$ cat config.mk
export PLATFORM = ihp-sg13g2
export DESIGN_NAME = instr_fetch_ctrl
export DESIGN_NICKNAME = d
export VERILOG_FILES = /design/src/rtl/instr_fetch_ctrl_pkg.sv /design/src/rtl/instr_fetch_ctrl_fetch_fifo.sv /design/src/rtl/instr_fetch_ctrl.sv
export SDC_FILE = /design/constraint.sdc
export NUM_CORES = 1
export LEC_CHECK = 0
export ABC_AREA = 1
export ABC_CLOCK_PERIOD_IN_PS = 3700
export BUFFER_PORTS_ARGS = -buffer_cell sg13g2_buf_4
export CAP_MARGIN = 5
export CORE_MARGIN = 22
export CORE_UTILIZATION = 56
export CTS_CLUSTER_DIAMETER = 150
export DETAILED_ROUTE_END_ITERATION = 6
export PLACE_DENSITY = 0.86
export SYNTH_ARGS = -nofsm -noshare
export SYNTH_HDL_FRONTEND = slang
export SYNTH_SLANG_ARGS = --single-unit
$ cat constraint.sdc
create_clock -name clk -period 3.7 [get_ports clk]
set_input_delay 0.37 -clock clk [delete_from_list [all_inputs] [get_ports clk]]
set_output_delay 0.37 -clock clk [all_outputs]
set_load 0.05 [all_outputs]
$ cat src/rtl/instr_fetch_ctrl_pkg.sv
// instr_fetch_ctrl_pkg: shared fetch FSM encoding and instruction size.
package instr_fetch_ctrl_pkg;
    typedef enum logic [1:0] {
        IDLE = 2'd0,
        RUN  = 2'd1,
        HALT = 2'd2
    } fetch_state_e;
    localparam int INSTR_BYTES = 4;
endpackage

$ cat src/rtl/instr_fetch_ctrl_fetch_fifo.sv
// fetch_fifo: two-entry FIFO with flush; push accepted when full if a pop happens in the same cycle.
module fetch_fifo #(
    parameter int WIDTH = 32
) (
    input  logic             clk,
    input  logic             reset,
    input  logic             flush,
    input  logic             push,
    input  logic             pop,
    input  logic [WIDTH-1:0] din,
    output logic [WIDTH-1:0] dout,
    output logic             full,
    output logic             empty
);
    logic [WIDTH-1:0] mem [2];
    logic             rd_ptr;
    logic             wr_ptr;
    logic [1:0]       count;
    logic             do_push;
    logic             do_pop;

    assign do_pop  = pop && !empty;
    assign do_push = push && (!full || do_pop);
    assign full    = count == 2'd2;
    assign empty   = count == 2'd0;
    assign dout    = mem[rd_ptr];

    always_ff @(posedge clk) begin
        if (reset) begin
            mem[0] <= '0;
            mem[1] <= '0;
            rd_ptr <= 1'b0;
            wr_ptr <= 1'b0;
            count  <= 2'd0;
        end else if (flush) begin
            rd_ptr <= 1'b0;
            wr_ptr <= 1'b0;
            count  <= 2'd0;
        end else begin
            if (do_push) begin
                mem[wr_ptr] <= din;
                wr_ptr      <= ~wr_ptr;
            end
            if (do_pop)
                rd_ptr <= ~rd_ptr;
            count <= count + 2'(do_push) - 2'(do_pop);
        end
    end
endmodule

$ cat src/rtl/instr_fetch_ctrl.sv
// instr_fetch_ctrl: sequential instruction fetcher with redirect, range halt and a two-entry output buffer.
module instr_fetch_ctrl
    import instr_fetch_ctrl_pkg::*;
#(
    parameter int                    bus_length = 64,
    parameter logic [bus_length-1:0] RESET_PC   = '0,
    parameter int                    MEM_BYTES  = 256
) (
    input  logic                  clk,
    input  logic                  reset,
    input  logic                  fetch_en,
    output logic [bus_length-1:0] mem_addr,
    input  logic [31:0]           mem_instr,
    input  logic                  redirect_valid,
    input  logic [bus_length-1:0] redirect_pc,
    output logic                  out_valid,
    input  logic                  out_ready,
    output logic [31:0]           out_instr,
    output logic [bus_length-1:0] out_pc,
    output logic                  halted,
    output logic [31:0]           instr_count
);
    fetch_state_e          state_q;
    fetch_state_e          state_d;
    logic [bus_length-1:0] fetch_pc;
    logic [bus_length:0]   fetch_end;
    logic                  in_range;
    logic                  push;
    logic                  pop;
    logic                  fifo_full;
    logic                  fifo_empty;

    // one extra bit so the end address cannot wrap near the top of the address space
    assign fetch_end = {1'b0, fetch_pc} + (bus_length+1)'(INSTR_BYTES);
    assign in_range  = fetch_end <= (bus_length+1)'(MEM_BYTES);
    assign mem_addr  = fetch_pc;
    assign out_valid = !fifo_empty;
    assign pop       = out_valid && out_ready;
    assign push      = (state_q == RUN) && !redirect_valid && in_range && (!fifo_full || pop);
    assign halted    = state_q == HALT;

    always_comb begin
        state_d = state_q;
        case (state_q)
            IDLE:    state_d = fetch_en ? RUN : IDLE;
            RUN:     state_d = !fetch_en ? IDLE : (!redirect_valid && !in_range) ? HALT : RUN;
            HALT:    state_d = redirect_valid ? RUN : HALT;
            default: state_d = IDLE;
        endcase
    end

    always_ff @(posedge clk) begin
        if (reset) begin
            state_q     <= IDLE;
            fetch_pc    <= RESET_PC;
            instr_count <= '0;
        end else begin
            state_q <= state_d;
            if (redirect_valid)
                fetch_pc <= {redirect_pc[bus_length-1:2], 2'b00};
            else if (push)
                fetch_pc <= fetch_pc + bus_length'(INSTR_BYTES);
            if (pop)
                instr_count <= instr_count + 32'd1;
        end
    end

    fetch_fifo #(
        .WIDTH(32 + bus_length)
    ) u_fifo (
        .clk  (clk),
        .reset(reset),
        .flush(redirect_valid),
        .push (push),
        .pop  (pop),
        .din  ({mem_instr, fetch_pc}),
        .dout ({out_instr, out_pc}),
        .full (fifo_full),
        .empty(fifo_empty)
    );
endmodule

==> results of run 1 <==
## repair_timing
| action | CTS | global route |
|---|---|---|
| resized for setup | 0 | 10 |
| endpoints found under the setup margin | 54 | 246 |
| setup buffers | 2 | 9 |
| gates cloned | 0 | 0 |
| pin swaps | 1 | 3 |
## tightest hold or removal path, delay by kind of cell
kind	cells	cell delay (ns)
buffers and inverters	1	0.06
AND/OR/NAND/NOR	2	0.07
## logic make-up (layout without fill, tap and decap cells)
family | count (synthesis) | in the layout | synth area share [%]
other cells | 2 | 293 | 0.05821
flops | 289 | 289 | 56.77
buf+inv | 231 | 606 | 6.512
simple gates | 780 | 780 | 25.65
compound gates | 150 | 150 | 5.508
xor+xnor | 47 | 47 | 2.736
mux | 38 | 38 | 2.765
## how the worst max path moves through the flow
stage	from	endpoint	slack, ns	cells past startpoint
after detailed placement	mem_addr[4]$_SDFFE_PP0P_	u_fifo.mem[0][36]$_SDFFCE_PN0P_	-0.06	23
after global placement	mem_addr[4]$_SDFFE_PP0P_	u_fifo.mem[0][22]$_SDFFCE_PN0P_	0.08	23
after global routing	mem_addr[4]$_SDFFE_PP0P_	u_fifo.mem[0][84]$_SDFFCE_PN0P_	-0.04	27
after floorplan	mem_addr[3]$_SDFFE_PP0P_	u_fifo.mem[1][85]$_SDFFCE_PN0P_	0.73	25
after CTS	mem_addr[4]$_SDFFE_PP0P_	u_fifo.mem[0][36]$_SDFFCE_PN0P_	0.005	25
final	mem_addr[4]$_SDFFE_PP0P_	u_fifo.mem[0][84]$_SDFFCE_PN0P_	0.28	27
## state kept, by name (all words and copies together) (netlist names), named ones only
name,cells
instr_count,32
mem_addr,62
state_q,2
u_fifo.count,2
u_fifo.mem,188
u_fifo.rd_ptr,1
u_fifo.wr_ptr,1
## cells in the final DEF, fill, tap and decap left out, types with 9 or more instances in the layout
cell type / instances
mux2_1: 38
nand3_1: 163
a21oi_1: 74
nand2_1: 332
buf_1: 119
xor2_1: 15
nand4_1: 11
dfrbpq_1: 289
nor3_1: 44
nor2_1: 117
o21ai_1: 72
tiehi: 289
buf_16: 41
xnor2_1: 32
buf_4: 290
nor2b_1: 68
buf_8: 9
nand2b_1: 9
buf_2: 13
inv_1: 132
## report_power, final
part | switching, uW | internal (uW)
Clock | 922 | 1780
Sequential | 31.3 | 4270
Combinational | 209 | 126
Total | 1160 | 6180
## per-layer routing
metal   wire [um]  vias to the layer above  GRT usage [%]
Metal1          -                     6203              -
Metal2      28890                     5274          27.92
Metal3      23390                      316          16.83
Metal4       2152                        0         0.3893
Metal5          0                        -              0
## layout make-up
cell class,instances,share of cell area (%)
multi-input cells,1015,27.39
repair buffers,422,15.52
clock inverters,1,0.01627
clock buffers,50,6.194
inverters,133,2.197
flip-flops and latches,289,42.32
tie cells,293,6.357
## per-stage QoR
step | area [um^2] | TNS [ns]
6_report | 33450 | 0
5_1_grt | 33450 | -0.6750
4_1_cts | 33340 | 0
3_5_place_dp | 31250 | -1.576
3_3_place_gp | 31250 | 0
2_1_floorplan | 27050 | 0
==> out/metrics.yaml, run 1 <==
run_status:
  outcome: "completed"
grt:
  grt_max_degree: 9
  track_usage_pct: 10.98
  antenna_found_initial: 0
  grt_pass1_vias: 12261
  grt_overflow: 0
  grt_first_pass_wirelength_um: 84420
routing:
  first_pass_iters: 5
  wl_per_cell_um: 24.71
  route.detailed.drc: 0
  drt_iter0_markers: 737
  vias: 11793
  drtAntennaViolNets: 0
  via_per_inst: 5.353
  wirelength_um: 54430
synth:
  synth.top_cell.area_share_pct: 56.77
  ys_ff_latch: 289
  synth_area_leaders: "dfrbpq_1, nand2_1, nand3_1"
  ys.flop_type: "dfrbpq_1"
  synth_most_common_cell: "nand2_1"
  synth_common_cells: "nand2_1, dfrbpq_1, nand3_1"
  avgSynthCellArea_um2: 16.22
  yosysSeqAreaShare_pct: 56.77
  synth.cell_area_um2: 24940
  synth_top_cell_by_area: "dfrbpq_1"
  synthCells: 1537
  yosysUniqueCellTypes: 32
  synth-warning-count: 1
sta:
  setup_slack_ns: 0.2771
  tightest_slew_ns: 0.2894
  finalSetupViolCount: 0
  slew_headroom_pct: 88.46
  clock_skew_ns: 0.01393
  drv_fanout: 0
  hold_violations: 0
  fin_crit_sh_pct: 92.51
  min_period_ns: 3.423
  maxSlewViolCount: 0
  holdWs_ns: 0.2274
  fmax_mhz: 292.1
die:
  num_rows: 55
  die_area_um2: 65040
  coreArea_um2: 43810
  io_pins: 295
  die_h_um: 255.0
  die_w_um: 255.0
  start_util_pct: 56.92
  tap_cells: 0
clock_tree:
  insertion_delay_ns: 0.31
  root_buffer: "buf_8"
  clkTransAtPathRegs_ns: 0.03
  holdBufCountCts: 0
  numCtsBuffers: 46
  cts_tree: "done"
  ctsLongestPathBuffers: 3
  htreeDepth: 3
  cts_sinks: 289
power:
  finalPower_uw: 7347
  power.leakage_uw: 0.9000
  power.density_nw_per_um2: 219.6
  irDropWorstVdd_mv: 3.688
worst_setup_path:
  cp_num_buf_inv: 7
  cp_top_family: "simple AND/OR/NAND/NOR gates"
  r2r_setup_slack_ns: 0.28
  criticalPathCategory: "flop to flop"
  endpoint_kind: "flop"
  cp.required_ns: 3.89
  slowest_stage: "dfrbpq_1"
  slowest_delay_ns: 0.24
  timing.rr.start: "mem_addr[4]$_SDFFE_PP0P_"
  worstPathMaxFanout: 8
  timing.rr.end: "u_fifo.mem[0][84]$_SDFFCE_PN0P_"
  start_kind: "flop"
  reg2reg_depth: 27
  arrival_ns: 3.61
  critical-path-top-cell-by-count: "nand3_1"
final_layout:
  antennaDiodeCount: 0
  regArea_um2: 14160
  nFillCells: 1787
  multi_input_area_um2: 9163
  syn2layout_area_growth_pct: 34.14
  drive_above_1_share_pct: 17.20
  nets: 2301
  fin_cells: 2203
  utilization_pct: 76.36
worst_hold_path:
  hold_start: "mem_instr[10]"
  whs_endpoint: "u_fifo.mem[0][74]$_SDFFCE_PN0P_"
  hp-class: "primary input to flop"
  hold_depth: 3
placed_design:
  portBuffers: 288
  post-dp-hpwl_um: 42970
  gp_congestion: 0.6014
  dp.cells: 2141
  post-place-ws_ns: -0.06239
run:
  maxCapViolCount: 0
Power figures use the tool's default switching activity.
==> run 2, diff against run 1 <==
--- a/config.mk
+++ b/config.mk
@@ -9,6 +9,7 @@
 export ABC_CLOCK_PERIOD_IN_PS = 3700
 export BUFFER_PORTS_ARGS = -buffer_cell sg13g2_buf_4
 export CAP_MARGIN = 5
+export CORE_ASPECT_RATIO = 1.75
 export CORE_MARGIN = 22
 export CORE_UTILIZATION = 56
 export CTS_CLUSTER_DIAMETER = 150
==> run 2 against run 1 <==
Cell count grew 0.18%. Count of clock-buffer cells in the layout is the same. Power is essentially flat. Critical endpoint is now mem_addr[26]$_SDFFE_PP0P_. First-iteration DRC count shrank 8.0%. Global-route usage grew 0.54 points. Clock skew shrank 0.0028 ns. Non-clock buffer count grew 4. Die area grew 1.1%. Hold slack is essentially flat.
==> out/metrics.yaml, run 2 (synthesized netlist as in run 1, its figures left out) <==
die:
  die_h_um: 323.2  # +27%
  tap_cells: 0  # unchanged
  coreArea_um2: 43970  # +0.38%
  num_rows: 73  # +33%
  start_util_pct: 56.71  # -0.21 points
  die_area_um2: 65770  # +1.1%
  die_w_um: 203.5  # -20%
  io_pins: 295  # unchanged
final_layout:
  layout_commonest_cell: "nand2_1"
  largest_reg_flops: 188  # unchanged
  antennaDiodeCount: 0  # unchanged
  fin_cells: 2207  # +0.18%
  finalInstanceArea_um2: 33550  # +0.30%
  top_register: "u_fifo.mem"
  mostFrequentLayoutCells: "nand2_1, buf_4, dfrbpq_1, tiehi, nand3_1"
  nets: 2305  # +0.17%
  syn2layout_area_growth_pct: 34.55
  drive_above_1_share_pct: 17.22  # about the same
grt:
  antenna_found_initial: 0  # unchanged
  grt_pass1_vias: 12049  # -1.7%
  grt_overflow: 0  # unchanged
  track_usage_pct: 11.52  # +0.54 points
  grt_first_pass_wirelength_um: 87070  # +3.1%
  grt_max_degree: 9  # unchanged
sta:
  finalSetupViolCount: 0  # unchanged
  drv_fanout: 0  # unchanged
  hold_violations: 0  # unchanged
  min_period_ns: 3.424  # +0.001525 ns
  maxSlewViolCount: 0  # unchanged
  clock_skew_ns: 0.01116  # -0.002763 ns
  tightest_slew_ns: 0.3788  # +0.08944 ns
  slew_headroom_pct: 84.89  # -3.6 points
  fmax_mhz: 292.0  # about the same
  setup_slack_ns: 0.2756  # -0.001525 ns
  fin_crit_sh_pct: 92.55  # about the same
  holdWs_ns: 0.2273  # -0.0001190 ns
worst_hold_path:
  hp-class: "primary input to flop"
power:
  irDropWorstVdd_mv: 4.024  # +9.1%
  power.density_nw_per_um2: 218.8  # -0.39%
  power.leakage_uw: 0.9156  # +1.7%
  finalPower_uw: 7340  # about the same
placed_design:
  portBuffers: 288  # unchanged
  gp_congestion: 0.6089  # +1.2%
  post-dp-hpwl_um: 44230  # +2.9%
  post-place-ws_ns: 0.1681  # +0.2304 ns
  place_area_um2: 31410  # +0.52%
  dp.cells: 2151  # +0.47%
worst_setup_path:
  cp_num_buf_inv: 7  # unchanged
  cp_top_family: "simple AND/OR/NAND/NOR gates"
  arrival_ns: 3.60  # about the same
  criticalPathCategory: "flop to flop"
  worstPathMaxFanout: 8  # unchanged
  slowest_stage: "dfrbpq_1"
  endpoint_kind: "flop"
  critical-path-top-cell-by-count: "nand3_1"
  start_kind: "flop"
  slowest_delay_ns: 0.26  # +0.02 ns
  critical_path.cell_chain: "nand2_1 > nor3_1 > nand3_1 > nor3_2 > inv_1 > nor2_1 > nand4_1 > buf_2 > nor3_2 > buf_1 > nand2_2 > nor2_2 > nand3_1 > xnor2_1 > nor2_1 > nand3_1 > nor3_2 > nand3_1 > buf_2 > buf_1 > buf_1 > buf_1 > nand3_1 > a21oi_1"
  cp.required_ns: 3.88  # about the same
clock_tree:
  holdBufCountCts: 0  # unchanged
  insertion_delay_ns: 0.31  # about the same
  cts_tree: "done"
  root_buffer: "buf_8"
  clkTransAtPathRegs_ns: 0.03  # about the same
  ctsLongestPathBuffers: 3  # unchanged
  cts_sinks: 289  # unchanged
  numCtsBuffers: 46  # unchanged
  htreeDepth: 3  # unchanged
routing:
  vias: 12139  # +2.9%
  wirelength_um: 57420  # +5.5%
  wl_per_cell_um: 26.02  # +5.3%
  route.detailed.drc: 0  # unchanged
  drt_iter0_markers: 678  # -8.0%
  via_per_inst: 5.500  # +2.7%
  drtAntennaViolNets: 0  # unchanged
  first_pass_iters: 5  # unchanged
run_status:
  outcome: "completed"
run:
  maxCapViolCount: 0  # unchanged
==> run 2: per-stage QoR <==
| stage | utilization [%] | setup TNS [ns] |
|---|---|---|
| 6_report | 76.30 | 0 |
| 5_1_grt | 76.30 | -0.01639 |
| 4_1_cts | 76.16 | 0 |
| 3_5_place_dp | 71.44 | 0 |
| 3_3_place_gp | 71.44 | 0 |
| 2_1_floorplan | - | 0 |
==> run 2: path summary, 6_finish.rpt <==
| check | slack [ns] | endpoint | cells past startpoint | start |
|---|---|---|---|---|
| setup reg to reg | 0.28 | mem_addr[26]$_SDFFE_PP0P_ | 24 | mem_addr[30]$_SDFFE_PP0P_ |
| hold reg to reg | 0.27 | u_fifo.mem[1][41]$_SDFFCE_PN0P_ | 1 | u_fifo.mem[1][41]$_SDFFCE_PN0P_ |
| hold / removal | 0.23 | u_fifo.mem[0][81]$_SDFFCE_PN0P_ | 3 | mem_instr[17] |
| setup / recovery | 0.28 | mem_addr[26]$_SDFFE_PP0P_ | 24 | mem_addr[30]$_SDFFE_PP0P_ |
==> run 2: power breakdown <==
part           total, uW  switching (uW)  internal [uW]
combinational        337             208            129
clock               2700             913           1780
sequential          4310            33.0           4270
total               7340            1150           6190
==> run 2: layout make-up <==
| cell class | instances | area, um^2 |
|---|---|---|
| inverter | 133 | 736.6 |
| fill | 1754 | 10420 |
| sequential | 289 | 14160 |
| tie | 293 | 2126 |
| multi-input combinational | 1015 | 9152 |
| timing repair buffer | 426 | 5302 |
| clock inverter | 1 | 5.443 |
| clock buffer | 50 | 2072 |
==> run 2: timing repair <==
action / in CTS / in global routing
setup buffers: 0 / 5
hold endpoints to repair: 0 / 0
setup endpoints to repair: 0 / 192
resized for setup: 0 / 5
==> run 2: per-layer routing <==
metal,up-vias,GRT usage [%],wire [um]
Metal5,-,0,8
Metal4,6,0.3259,3028
Metal3,440,15.86,22900
Metal2,5473,31.88,31480
Metal1,6220,-,-
==> run 2: tightest hold or removal path, delay by kind of cell <==
kind	cells	cell delay, ns
and+or+nand+nor	2	0.07
buffers and inverters	1	0.06
==> run 3, diff against run 2 <==
--- a/config.mk
+++ b/config.mk
@@ -7,7 +7,7 @@
 export LEC_CHECK = 0
 export ABC_AREA = 1
 export ABC_CLOCK_PERIOD_IN_PS = 3700
-export BUFFER_PORTS_ARGS = -buffer_cell sg13g2_buf_4
+export BUFFER_PORTS_ARGS = -buffer_cell sg13g2_buf_2
 export CAP_MARGIN = 5
 export CORE_ASPECT_RATIO = 1.75
 export CORE_MARGIN = 22
==> run 3 against run 2 <==
Critical path depth is 3 higher. Combinational power is 11% lower. Via count is 0.22% lower. Sequential share of layout area is 2.0 points higher. Register-to-register slack worse by 0.06 ns. Routed wire length is 6.1% lower. Clock skew is 0.0023 ns lower. Count of clock-buffer cells in the layout stayed put. Cell count is 0.45% higher. Non-clock buffer count is 10 higher. Die area stayed put. Fmax is 1.7% lower.
==> out/metrics.yaml, run 3 (synthesized netlist as in run 1, its figures left out) <==
run_status:
  outcome: "completed"
placed_design:
  portBuffers: 288  # unchanged
  post-dp-hpwl_um: 42520  # -3.9%
  gp_congestion: 0.6040  # -0.80%
  dp.cells: 2149  # -0.093%
clock_tree:
  root_buffer: "buf_8"
  insertion_delay_ns: 0.30  # about the same
  cts_tree: "done"
  numCtsBuffers: 46  # unchanged
  holdBufCountCts: 0  # unchanged
  htreeDepth: 3  # unchanged
  cts_sinks: 289  # unchanged
  ctsLongestPathBuffers: 3  # unchanged
  clkTransAtPathRegs_ns: 0.03  # about the same
final_layout:
  layout_commonest_cell: "nand2_1"
  antennaDiodeCount: 0  # unchanged
  nets: 2315  # +0.43%
  mostFrequentLayoutCells: "nand2_1, buf_2, dfrbpq_1, tiehi, nand3_1"
  largest_reg_flops: 188  # unchanged
  top_register: "u_fifo.mem"
  syn2layout_area_growth_pct: 28.35
  fin_cells: 2217  # +0.45%
  drive_above_1_share_pct: 17.19  # -0.033 points
die:
  tap_cells: 0  # unchanged
  die_h_um: 323.2  # unchanged
  num_rows: 73  # unchanged
  io_pins: 295  # unchanged
  die_area_um2: 65770  # unchanged
  coreArea_um2: 43970  # unchanged
  start_util_pct: 56.71  # unchanged
  die_w_um: 203.5  # unchanged
routing:
  metal3_length_um: 22140  # -3.3%
  route.detailed.drc: 0  # unchanged
  route.metal4.wl_um: 2371  # -22%
  vias: 12112  # -0.22%
  drt_iter0_markers: 780  # +15%
  via_per_inst: 5.463  # -0.67%
  drtAntennaViolNets: 0  # unchanged
  first_pass_iters: 5  # unchanged
  wl_metal2_um: 29430  # -6.5%
  wirelength_um: 53940  # -6.1%
  wl_per_cell_um: 24.33  # -6.5%
sta:
  fmax_mhz: 287.1  # -1.7%
  hold_violations: 0  # unchanged
  finalSetupViolCount: 0  # unchanged
  slew_headroom_pct: 89.91  # +5.0 points
  drv_fanout: 0  # unchanged
  tightest_slew_ns: 0.2529  # -0.1260 ns
  maxSlewViolCount: 0  # unchanged
  fin_crit_sh_pct: 94.13  # +1.6 points
  min_period_ns: 3.483  # +0.05830 ns
  clock_skew_ns: 0.008835  # -0.002328 ns
worst_setup_path:
  criticalPathCategory: "flop to flop"
  r2r_setup_slack_ns: 0.22  # -0.06 ns
  timing.rr.end: "mem_addr[16]$_SDFFE_PP0P_"
  worstPathMaxFanout: 8  # unchanged
  reg2reg_depth: 27  # +13%
  start_kind: "flop"
  timing.rr.start: "mem_addr[4]$_SDFFE_PP0P_"
  cp.required_ns: 3.88  # about the same
  endpoint_kind: "flop"
  arrival_ns: 3.66  # +0.06 ns
power:
  power.leakage_uw: 0.9592  # +4.8%
  irDropWorstVdd_mv: 9.167  # +130%
  power.density_nw_per_um2: 227.5  # +4.0%
  finalPower_uw: 7282  # -0.80%
run:
  maxCapViolCount: 0  # unchanged
grt:
  grt_pass1_vias: 11955  # -0.78%
  grt_max_degree: 9  # unchanged
  grt_overflow: 0  # unchanged
  antenna_found_initial: 0  # unchanged
  grt_first_pass_wirelength_um: 82690  # -5.0%
  track_usage_pct: 10.76  # -0.76 points
worst_hold_path:
  hold_depth: 3  # unchanged
  hp-class: "primary input to flop"
  whs_endpoint: "u_fifo.mem[0][84]$_SDFFCE_PN0P_"
  hold_start: "mem_instr[20]"
==> run 3: worst max path at each step <==
stage                                   from                         endpoint  slack, ns  cells after the start
finish              mem_addr[4]$_SDFFE_PP0P_        mem_addr[16]$_SDFFE_PP0P_       0.22                     27
global route        mem_addr[4]$_SDFFE_PP0P_  u_fifo.mem[0][67]$_SDFFCE_PN0P_      -0.04                     28
CTS                 mem_addr[4]$_SDFFE_PP0P_  u_fifo.mem[0][56]$_SDFFCE_PN0P_       0.05                     25
detailed placement  mem_addr[4]$_SDFFE_PP0P_  u_fifo.mem[0][52]$_SDFFCE_PN0P_      -0.03                     24
global placement    mem_addr[4]$_SDFFE_PP0P_  u_fifo.mem[0][74]$_SDFFCE_PN0P_       0.15                     24
floorplan           mem_addr[3]$_SDFFE_PP0P_  u_fifo.mem[1][85]$_SDFFCE_PN0P_       0.73                     25
==> run 3: worst max-delay path: stages (launching register included) <==
cell	delay, ns
dfrbpq_1	0.23
nand3_1	0.17
nor2b_2	0.12
nand3_1	0.16
nor2_2	0.10
nand2_2	0.09
nor2_2	0.11
nand2_2	0.09
inv_4	0.07
nand4_1	0.09
buf_2	0.12
nor3_2	0.17
nand3b_1	0.24
nor2_2	0.13
nand2_1	0.07
nand2_1	0.05
nand3_1	0.09
nor2_1	0.07
nand3_1	0.11
nor3_2	0.12
nand3_1	0.13
buf_1	0.10
buf_1	0.15
buf_1	0.15
buf_1	0.14
buf_1	0.16
nand3_1	0.06
a21oi_1	0.07
==> run 3: final cells by class <==
class / count / area (um^2)
multi-input combinational: 1015 / 9166
tie: 293 / 2126
sequential: 289 / 14160
clock inverter: 1 / 5.443
timing repair buffer: 436 / 3741
fill: 1903 / 11970
clock buffer: 50 / 2072
inverter: 133 / 736.6
==> run 3: per-layer routing <==
| metal | vias to the layer above | track usage, % | part of all wire, % |
|---|---|---|---|
| Metal2 | 5492 | 29.14 | 55 |
| Metal3 | 385 | 15.25 | 41 |
| Metal1 | 6235 | - | - |
| Metal4 | 0 | 0.3531 | 4.4 |
| Metal5 | - | 0 | 0 |
==> run 3: through the flow <==
stage	cell area, um^2	util (%)	TNS (ns)	hold WS, ns	setup slack (ns)
finish	32010	72.78	0	0.2388	0.2173
global route	32010	72.78	-0.6710	0.2044	-0.04158
CTS	31830	72.39	0	0.2104	0.04766
detailed placement	29730	67.60	-0.2928	0.2669	-0.03064
global placement	29730	67.60	0	0.2652	0.1534
floorplan	27050	-	0	0.2562	0.7296
==> run 3: power breakdown <==
part / internal (uW) / switching [uW] / total [uW]
clock: 1780 / 894 / 2680
combinational: 90.3 / 208 / 299
sequential: 4270 / 31.8 / 4310
==> run 3: what timing repair did <==
action / CTS / global route
endpoints found under the setup margin: 21 / 235
gates resized for setup: 0 / 14
pin swaps: 0 / 6
setup buffers: 3 / 14
